File: src/rtl/sfp_event_timestamp.sv
// ---------------------------------------------------------------------------
// sfp_event_timestamp
//
// Timestamp stage that sits right after the SFP event-receiver decode. It runs
// entirely in the recovered event clock domain.
//   - 0x70 / 0x71 events shift a 0 / 1 into a 32-bit seconds word, MSB first.
//   - A 0x7D event commits that word as the new seconds value and restarts the
//     sub-second tick counter.
//   - A watchdog supervises the 0x7A heartbeat event.
//   - If the link drops, synchronisation is lost, but the last seconds value
//     is kept.
//
// Ports
//   event_clk_i     in   1   recovered event clock (sole clock)
//   reset_i         in   1   synchronous, active-high reset
//   link_ok_i       in   1   receiver link up
//   event_code_i    in   8   event code
//   event_valid_i   in   1   event code is qualified (data char, no errors)
//   seconds_o       out  32  committed seconds value
//   ticks_o         out  32  clock cycles since last committed 0x7D (saturating)
//   synced_o        out  1   seconds_o is valid
//   ts_strobe_o     out  1   pulse: seconds_o was (re)loaded
//   sec_mismatch_o  out  1   pulse: received seconds != previous seconds + 1
//   sec_short_o     out  1   pulse: 0x7D arrived before 32 bits were shifted
//   hb_lost_o       out  1   heartbeat watchdog expired
//
// Every output is a register and responds one cycle after the input cycle
// that caused the change.
// ---------------------------------------------------------------------------
module sfp_event_timestamp #(
  parameter logic [31:0] HB_TIMEOUT = 32'd125000000
) (
  input  logic        event_clk_i,
  input  logic        reset_i,
  input  logic        link_ok_i,
  input  logic [7:0]  event_code_i,
  input  logic        event_valid_i,
  output logic [31:0] seconds_o,
  output logic [31:0] ticks_o,
  output logic        synced_o,
  output logic        ts_strobe_o,
  output logic        sec_mismatch_o,
  output logic        sec_short_o,
  output logic        hb_lost_o
);

  localparam logic [7:0] EV_BIT0  = 8'h70;
  localparam logic [7:0] EV_BIT1  = 8'h71;
  localparam logic [7:0] EV_HBEAT = 8'h7A;
  localparam logic [7:0] EV_SECS  = 8'h7D;

  typedef enum logic {ST_UNSYNC, ST_SYNCED} state_t;

  // ---------------------------------------------------------------------
  // Registers
  // ---------------------------------------------------------------------
  state_t      r_state;
  logic [31:0] r_shift;
  logic [5:0]  r_bit_cnt;
  logic [31:0] r_seconds;
  logic [31:0] r_ticks;
  logic        r_synced;
  logic        r_strobe;
  logic        r_mismatch;
  logic        r_short;
  logic [31:0] r_wdog;
  logic        r_hb_lost;

  // ---------------------------------------------------------------------
  // Event decode. Only qualified cycles are decoded.
  // ---------------------------------------------------------------------
  logic w_ev_bit0;
  logic w_ev_bit1;
  logic w_ev_hbeat;
  logic w_ev_secs;
  logic w_full;

  assign w_ev_bit0  = event_valid_i && (event_code_i == EV_BIT0);
  assign w_ev_bit1  = event_valid_i && (event_code_i == EV_BIT1);
  assign w_ev_hbeat = event_valid_i && (event_code_i == EV_HBEAT);
  assign w_ev_secs  = event_valid_i && (event_code_i == EV_SECS);
  assign w_full     = (r_bit_cnt == 6'd32);

  // ---------------------------------------------------------------------
  // Next-state and next-output logic
  // ---------------------------------------------------------------------
  state_t      w_state_nxt;
  logic [31:0] w_shift_nxt;
  logic [5:0]  w_bit_cnt_nxt;
  logic [31:0] w_seconds_nxt;
  logic [31:0] w_ticks_nxt;
  logic        w_synced_nxt;
  logic        w_strobe_nxt;
  logic        w_mismatch_nxt;
  logic        w_short_nxt;
  logic [31:0] w_sec_pred;

  // The predicted next second. It serves both as the mismatch reference and
  // as the free-run value when a short word arrives.
  assign w_sec_pred = r_seconds + 32'd1;

  always_comb begin
    w_state_nxt    = r_state;
    w_shift_nxt    = r_shift;
    w_bit_cnt_nxt  = r_bit_cnt;
    w_seconds_nxt  = r_seconds;
    w_synced_nxt   = r_synced;
    w_strobe_nxt   = 1'b0;
    w_mismatch_nxt = 1'b0;
    w_short_nxt    = 1'b0;
    // The tick counter saturates so that a long-lost 0x7D is never mistaken
    // for a fresh second.
    w_ticks_nxt    = (r_ticks == 32'hFFFF_FFFF) ? r_ticks : r_ticks + 32'd1;

    if (!link_ok_i) begin
      // Link loss outranks every event on the same cycle, including 0x7D.
      // The seconds value is kept for observation, but it is no longer
      // trusted.
      w_state_nxt   = ST_UNSYNC;
      w_synced_nxt  = 1'b0;
      w_shift_nxt   = '0;
      w_bit_cnt_nxt = '0;
      w_ticks_nxt   = '0;
    end else if (w_ev_secs) begin
      w_shift_nxt   = '0;
      w_bit_cnt_nxt = '0;
      w_ticks_nxt   = '0;
      unique case (r_state)
        ST_UNSYNC: begin
          if (w_full) begin
            w_state_nxt   = ST_SYNCED;
            w_seconds_nxt = r_shift;
            w_synced_nxt  = 1'b1;
            w_strobe_nxt  = 1'b1;
          end else begin
            w_short_nxt   = 1'b1;
          end
        end
        ST_SYNCED: begin
          w_strobe_nxt = 1'b1;
          if (w_full) begin
            w_seconds_nxt  = r_shift;
            w_mismatch_nxt = (r_shift != w_sec_pred);
          end else begin
            // No complete word arrived, so keep counting seconds locally.
            w_seconds_nxt = w_sec_pred;
            w_short_nxt   = 1'b1;
          end
        end
        default: w_state_nxt = ST_UNSYNC;
      endcase
    end else if (w_ev_bit0 || w_ev_bit1) begin
      // After 32 bits the oldest bit falls off the top, so the register
      // always holds the newest 32 bits.
      w_shift_nxt   = {r_shift[30:0], w_ev_bit1};
      w_bit_cnt_nxt = w_full ? 6'd32 : r_bit_cnt + 6'd1;
    end
  end

  // ---------------------------------------------------------------------
  // Timestamp state registers
  // ---------------------------------------------------------------------
  always_ff @(posedge event_clk_i) begin
    if (reset_i) begin
      r_state    <= ST_UNSYNC;
      r_shift    <= '0;
      r_bit_cnt  <= '0;
      r_seconds  <= '0;
      r_ticks    <= '0;
      r_synced   <= 1'b0;
      r_strobe   <= 1'b0;
      r_mismatch <= 1'b0;
      r_short    <= 1'b0;
    end else begin
      r_state    <= w_state_nxt;
      r_shift    <= w_shift_nxt;
      r_bit_cnt  <= w_bit_cnt_nxt;
      r_seconds  <= w_seconds_nxt;
      r_ticks    <= w_ticks_nxt;
      r_synced   <= w_synced_nxt;
      r_strobe   <= w_strobe_nxt;
      r_mismatch <= w_mismatch_nxt;
      r_short    <= w_short_nxt;
    end
  end

  // ---------------------------------------------------------------------
  // Heartbeat watchdog. It is independent of link state. The counter parks
  // at HB_TIMEOUT-1 once expired, so the flag cannot clear until a new
  // heartbeat arrives.
  // ---------------------------------------------------------------------
  always_ff @(posedge event_clk_i) begin
    if (reset_i) begin
      r_wdog    <= '0;
      r_hb_lost <= 1'b0;
    end else if (w_ev_hbeat) begin
      r_wdog    <= '0;
      r_hb_lost <= 1'b0;
    end else if (!r_hb_lost) begin
      if (r_wdog == HB_TIMEOUT - 32'd1) begin
        r_hb_lost <= 1'b1;
      end else begin
        r_wdog <= r_wdog + 32'd1;
      end
    end
  end

  assign seconds_o      = r_seconds;
  assign ticks_o        = r_ticks;
  assign synced_o       = r_synced;
  assign ts_strobe_o    = r_strobe;
  assign sec_mismatch_o = r_mismatch;
  assign sec_short_o    = r_short;
  assign hb_lost_o      = r_hb_lost;

endmodule

File: config.mk
export PLATFORM = ihp-sg13g2
export DESIGN_NAME = sfp_event_timestamp
export DESIGN_NICKNAME = d
export VERILOG_FILES = /design/src/rtl/sfp_event_timestamp.sv
export SDC_FILE = /design/constraint.sdc
export NUM_CORES = 1
export LEC_CHECK = 0
export CORE_UTILIZATION = 40
export DETAILED_ROUTE_END_ITERATION = 7
export DONT_BUFFER_PORTS = 1
export GPL_TIMING_DRIVEN = 0
export SYNTH_ARGS = -nofsm -noshare
export SYNTH_HDL_FRONTEND = slang
export SYNTH_SLANG_ARGS = --single-unit
File: constraint.sdc
create_clock -name event_clk_i -period 3.1 [get_ports event_clk_i]
set_input_delay 0.93 -clock event_clk_i [delete_from_list [all_inputs] [get_ports event_clk_i]]
set_output_delay 0.93 -clock event_clk_i [all_outputs]
set_load 0.005 [all_outputs]
==> impl_metrics.yaml, run 1 <==
critical_path:
  cp_max_fo: 8
  regToRegEndpoint: "sec_mismatch_o"
  reg2reg_slack_ns: 0.75
  reg2reg_from: "seconds_o[1]"
  reg2reg_depth: 12
  criticalPathCategory: "register to register"
  endpoint_kind: "register"
  required_ns: 3.33
  critical_path.startpoint_type: "register"
  cp.arrival_ns: 2.58
  crit_start: "seconds_o[1]"
  cp-endpoint: "sec_mismatch_o"
clock_network:
  clk_latency_ns: 0.38
  path_clk_slew_ns: 0.03
  cts_made_buffers: 49
  htreeDepth: 5
  cts_setup_buffers: 0
  postCtsHoldBufs: 0
  cts.sink_count: 140
  cts_root_buffer: "buf_8"
  post_cts_resized: 0
  cts_tree: "built"
  cts_buffer_depth: 3
sta:
  setup_violations: 0
  drv_fanout: 1
  fin_skew_ns: 0.0110
  max_freq_ghz: 0.425
  finalCriticalPeriod_ns: 2.35
  final.period_utilization: 0.759
  timing.final.ws_setup_ns: 0.746
  tns_ns: 0
  hold_violations: 0
  slew_violations: 0
  relSlewSlack: 0.841
  grt_setup_unrepaired: "false"
  tightestPinTransition_ns: 0.400
run_status:
  violations: "fanout limit"
  status: "finished, violations left"
global_route:
  grt-ovfl-total: 0
  grt_max_degree: 17
  grt_pass1_wl_um: 52400
  track_usage: 0.0829
  grt_pass1_vias: 7786
  antenna_found_initial: 0
route:
  drt_iter0_markers: 528
  wl_um: 33200
  via_count: 7717
  drcViolationCount: 0
  wl_metal4_um: 1450
  drt_pass1_iterations: 5
  wl_metal2_um: 16200
  via_per_inst: 6.04
  ant_nets: 0
  dr_wl_metal3_um: 15400
  wl_per_cell_um: 26.0
finish:
  multi_input_area_sq_mm: 0.00748
  drive_gt1_frac: 0.0666
  regArea_sq_mm: 0.00686
  synthToLayoutAreaGrowth_pct: 18.5
  num-fill-cells: 2269
  num-nets-final: 1279
  diodes: 0
worst_hold_path:
  hp-class: "register to register"
  min-delay-start: "r_wdog[5]"
floorplan:
  fp.coreArea_sq_mm: 0.0379
  die_h_um: 232
  initial_core_util: 0.410
  fp-row-count: 51
  ioPinCount: 81
  die_w_um: 232
  tap_cells: 0
  dieArea_sq_mm: 0.0539
place:
  routabilityCongestion: 0.537
  dp_slack_ns: 0.429
  portBuffers: 0
  post-dp-hpwl_um: 25700
power_and_ir_drop:
  p_leak_nw: 1300
  vdd_ir_drop_max_mv: 5.11
  power_density_mw_per_mm2: 256
synthesis:
  synth_most_common_cell: "dfrbpq_1"
  yosysWarnings: 1
  yosysTopAreaCellShare: 0.441
  syn_inst: 1036
  yosysTopAreaCell: "dfrbpq_1"
  netlist_area_sq_mm: 0.0155
  ys_ff_latch: 140
  synthTopCellsByArea: "dfrbpq_1, nand2_1, nor2_1"
  synth_common_cells: "dfrbpq_1, nand2_1, nor2_1, buf_1, a21oi_1"
  synth_ff_type: "dfrbpq_1"
  syn_avg_cell_area_sq_um: 15.0
  ys_types: 37
  yosysSeqAreaShare: 0.441
flow_run:
  cap_violations: 0
layer usage:
| layer | GRT usage | part of all wire | vias to the layer above |
|---|---|---|---|
| Metal5 | 0.000320 | 0.0037 | - |
| Metal4 | 0.00242 | 0.043 | 20 |
| Metal2 | 0.197 | 0.49 | 3491 |
| Metal3 | 0.138 | 0.46 | 250 |
| Metal1 | - | - | 3956 |
layout by cell type, fill, tap and decap left out, drive strengths merged:
cell / netlist / layout
nand2b: 17 / 17
mux2: 11 / 11
or2: 12 / 12
buf: 105 / 195
a22oi: 9 / 9
nand2: 121 / 121
nor3: 31 / 31
and4: 8 / 8
a21oi: 74 / 74
a221oi: 18 / 18
nor2: 105 / 105
and3: 16 / 16
tiehi: 1 / 140
nand3: 59 / 59
dfrbpq: 140 / 140
a21o: 9 / 9
or3: 6 / 6
inv: 42 / 54
xnor2: 41 / 41
o21ai: 66 / 66
nor4: 17 / 17
and2: 12 / 12
nand3b: 8 / 8
nor2b: 16 / 16
nand4: 35 / 35
or4: 7 / 7
xor2: 50 / 50
critical path: stages (launching register included):
cell and delay [ns]:
dfrbpq_1 0.22, buf_2 0.10, buf_1 0.15, nand4_1 0.13, buf_1 0.17, nor3_1 0.18, buf_1 0.16, buf_1 0.19
nand4_1 0.13, nand4_1 0.12, nand4_1 0.13, nor4_1 0.35, a21oi_1 0.16
flip-flops by register name, summed over array words and instances (netlist names):
| register | flops |
|---|---|
| hb_lost_o | 1 |
| r_wdog | 32 |
| sec_short_o | 1 |
| r_state | 1 |
| r_bit_cnt | 6 |
| r_shift | 32 |
| ts_strobe_o | 1 |
| synced_o | 1 |
| seconds_o | 32 |
| sec_mismatch_o | 1 |
| ticks_o | 32 |
logic make-up after synthesis:
group / after synthesis / share of synthesized area
multiplexers: 11 / 0.0130
other: 1 / 0.000467
AND/OR/NAND/NOR: 470 / 0.271
buffers and inverters: 147 / 0.0773
flip-flops: 140 / 0.441
XOR/XNOR: 91 / 0.0850
AO/OA/AOI/OAI: 176 / 0.113
worst min-delay path by stage:
| stage | cells past startpoint | end |
|---|---|---|
| 3_5_place_dp | 2 | r_wdog[5] |
| 5_1_grt | 2 | r_wdog[22] |
| 4_1_cts | 2 | r_wdog[5] |
| 6_report | 2 | r_wdog[5] |
| 2_1_floorplan | 2 | synced_o |
| 3_3_place_gp | 2 | r_wdog[5] |
report_power, final:
group,switching [mW],internal (mW)
logic,0.0467,0.0105
clock network,0.670,1.54
registers,0.00300,2.45
cell type report:
| cell class | instances | share of cell area |
|---|---|---|
| flip-flops and latches | 140 | 0.372 |
| clock buffers | 49 | 0.0817 |
| plain buffers | 105 | 0.0528 |
| repair buffers | 41 | 0.0162 |
| multi-input cells | 748 | 0.406 |
| inverters | 42 | 0.0124 |
| clock inverters | 12 | 0.00355 |
| tie cells | 140 | 0.0552 |
per-stage QoR:
stage	cells	power, mW	area (sq um)	hold slack [ns]	utilization
3_5_place_dp	1216	2.53	16900	0.315	0.444
2_1_floorplan	1175	2.51	16600	0.269	-
4_1_cts	1277	4.75	18400	0.325	0.486
6_report	1277	4.72	18400	0.323	0.486
5_1_grt	1277	4.85	18400	0.340	0.486
3_3_place_gp	1175	2.52	16600	0.314	0.436
Note: power is estimated with default switching activity, not from simulation.
==> run 2, diff against run 1 <==
ABC_AREA = 1   (was not set)
clock period = 2.15 ns   (was 3.1 ns; I/O delays follow)
==> impl_metrics.yaml, run 2 <==
clock_network:
  path_clk_slew_ns: 0.03
  cts_buffer_depth: 3
  cts_root_buffer: "buf_8"
  cts.sink_count: 140
  clk_latency_ns: 0.37
  htreeDepth: 5
  cts_tree: "built"
  cts_made_buffers: 49
finish:
  multi_input_area_sq_mm: 0.00662
  fin_util: 0.565
  synthToLayoutAreaGrowth_pct: 39.5
  layout_common_cells: "buf_1, nand2_1, tiehi"
  diodes: 0
  instances_no_fill: 1452
  regArea_sq_mm: 0.00687
  num-fill-cells: 1901
  drive_gt1_frac: 0.160
  final_common_cell: "buf_1"
  num-nets-final: 1453
place:
  portBuffers: 0
  place_inst: 1135
  routabilityCongestion: 0.479
  post-dp-hpwl_um: 20300
global_route:
  track_usage: 0.0920
  antenna_found_initial: 0
  grt_pass1_wl_um: 52700
  grt_pass1_vias: 8081
  grt_max_degree: 17
  grt-ovfl-total: 0
flow_run:
  cap_violations: 0
power_and_ir_drop:
  combPwrFrac: 0.013
  power_switching_mw: 1.06
  switching_share: 0.156
  pwr-share-clk: 0.470
  vdd_ir_drop_max_mv: 9.77
  internal-power_mw: 5.78
  p_leak_nw: 1040
  power_density_mw_per_mm2: 351
  seqPwrFrac: 0.517
floorplan:
  dieArea_sq_mm: 0.0492
  initial_core_util: 0.405
  tap_cells: 0
  fp-row-count: 49
  ioPinCount: 81
  die_w_um: 222
  fp.coreArea_sq_mm: 0.0345
  die_h_um: 222
route:
  via_per_inst: 5.42
  wl_per_cell_um: 22.6
  ant_nets: 0
  via_count: 7876
  wl_um: 32800
  drt_iter0_markers: 402
  drt_pass1_iterations: 4
  drcViolationCount: 0
run_status:
  status: "finished, violations left"
  violations: "fanout limit, setup timing"
synthesis:
  synth_common_cells: "nand2_1, dfrbpq_1, a21oi_1, inv_1, nor2_1"
  yosysSeqAreaShare: 0.491
  syn_inst: 962
  synth_most_common_cell: "nand2_1"
  yosysWarnings: 1
  ys_ff_latch: 140
  yosysTopAreaCell: "dfrbpq_1"
  yosysTopAreaCellShare: 0.491
  syn_avg_cell_area_sq_um: 14.5
  netlist_area_sq_mm: 0.0140
  synthTopCellsByArea: "dfrbpq_1, nand2_1, a21oi_1"
  ys_types: 31
  synth_ff_type: "dfrbpq_1"
sta:
  slew_violations: 0
  finalCriticalPeriod_ns: 2.91
  hold_violations: 0
  max_freq_ghz: 0.343
  grt_setup_unrepaired: "true"
  setup_violations: 53
  timing.final.ws_setup_ns: -0.764
  fin_skew_ns: 0.00822
  final.period_utilization: 1.36
  drv_fanout: 1
  tightestPinTransition_ns: 0.525
  relSlewSlack: 0.791
critical_path:
  critPathTopFamily: "simple AND/OR/NAND/NOR gates"
  required_ns: 2.39
  cp_max_fo: 8
  critical_path.startpoint_type: "register"
  crit_path_max_incr_delay_ns: 0.23
  path_buf_inv: 6
  crit_path_frequent_cell: "nand3_1"
  reg2reg_slack_ns: -0.76
  cp.arrival_ns: 3.15
  crit_path_top_delay_cell: "dfrbpq_2"
  criticalPathCategory: "register to register"
  endpoint_kind: "register"
worst_hold_path:
  hp-class: "register to register"
## run 2: cell count changes after synthesis, moves of 17 or more
cell and delta:
xor2_1 -34, nor3_1 +17, nand2_1 +72, buf_1 -43, a221oi_1 -17, o21ai_1 -39, inv_1 +65, nand4_1 -21
nor2_1 -34, a21oi_1 +58
## run 2: worst paths after layout
check / start / end / cells after the start
min: r_bit_cnt[2] / r_bit_cnt[2] / 2
min reg2reg: r_bit_cnt[2] / r_bit_cnt[2] / 2
max: ticks_o[0] / ticks_o[29] / 25
max reg2reg: ticks_o[0] / ticks_o[29] / 25
## run 2: cell type report
type	count	share of cell area
Sequential cell	140	0.353
Multi-Input combinational cell	672	0.340
Timing Repair Buffer	289	0.123
Clock buffer	50	0.0776
Tie cell	140	0.0521
Inverter	107	0.0309
Buffer	42	0.0197
Clock inverter	12	0.00335
## run 2: routing by layer
metal   track usage  wire length [um]
Metal5            0                 3
Metal4       0.0150              1730
Metal3        0.126             12700
Metal2        0.241             18400
## run 2: power groups by stage
stage / Combinational (mW) / Clock (mW) / Sequential [mW]
after global placement: 0.0725 / 0 / 3.57
after detailed placement: 0.0794 / 0 / 3.57
after global routing: 0.101 / 3.37 / 3.54
final: 0.0878 / 3.21 / 3.54
after floorplan: 0.0576 / 0 / 3.57
after CTS: 0.0817 / 3.23 / 3.54
## run 2: cells by family after synthesis
group,share of synthesized area
and+or+nand+nor,0.273
buffers and inverters,0.0669
AOI/OAI and AO/OA,0.112
other,0.000520
DFF,0.491
xor gates and xnor gates,0.0561
## run 2: through the flow
| step | hold WS, ns | instance area (sq um) | power, mW | setup WS [ns] | setup TNS (ns) |
|---|---|---|---|---|---|
| final | 0.291 | 19500 | 6.84 | -0.764 | -30.39 |
| after global routing | 0.313 | 19500 | 7.01 | -1.06 | -44.10 |
| after CTS | 0.298 | 19600 | 6.85 | -0.655 | -25.41 |
| after detailed placement | 0.291 | 15400 | 3.65 | -0.992 | -38.29 |
| after global placement | 0.280 | 15200 | 3.64 | -0.893 | -31.66 |
| after floorplan | 0.264 | 15200 | 3.63 | -0.354 | -11.49 |
## run 2: worst reg2reg max path, stage delays in order, from the launching register on
cell and delay, ns:
dfrbpq_2 0.23, nand3_1 0.16, nor2_2 0.09, buf_2 0.09
nand3_1 0.08, nand2b_2 0.14, nor2_2 0.07, and2_2 0.11
nand3_1 0.10, buf_2 0.12, nor2_2 0.05, buf_2 0.08
nand2_2 0.05, nor2_2 0.06, nand4_1 0.11, nor4_2 0.12
and3_1 0.15, nand4_1 0.12, nor2_1 0.08, nand3_1 0.15
nor3_2 0.15, nand3_1 0.10, buf_4 0.12, buf_8 0.09
buf_16 0.08, a21oi_2 0.06
## run 2: repair_timing
item | in CTS | in global routing
hold buffers | 0 | 0
setup endpoints to repair | 61 | 74
setup buffers | 326 | 42
resized for setup | 51 | 75
pin swaps | 57 | 54
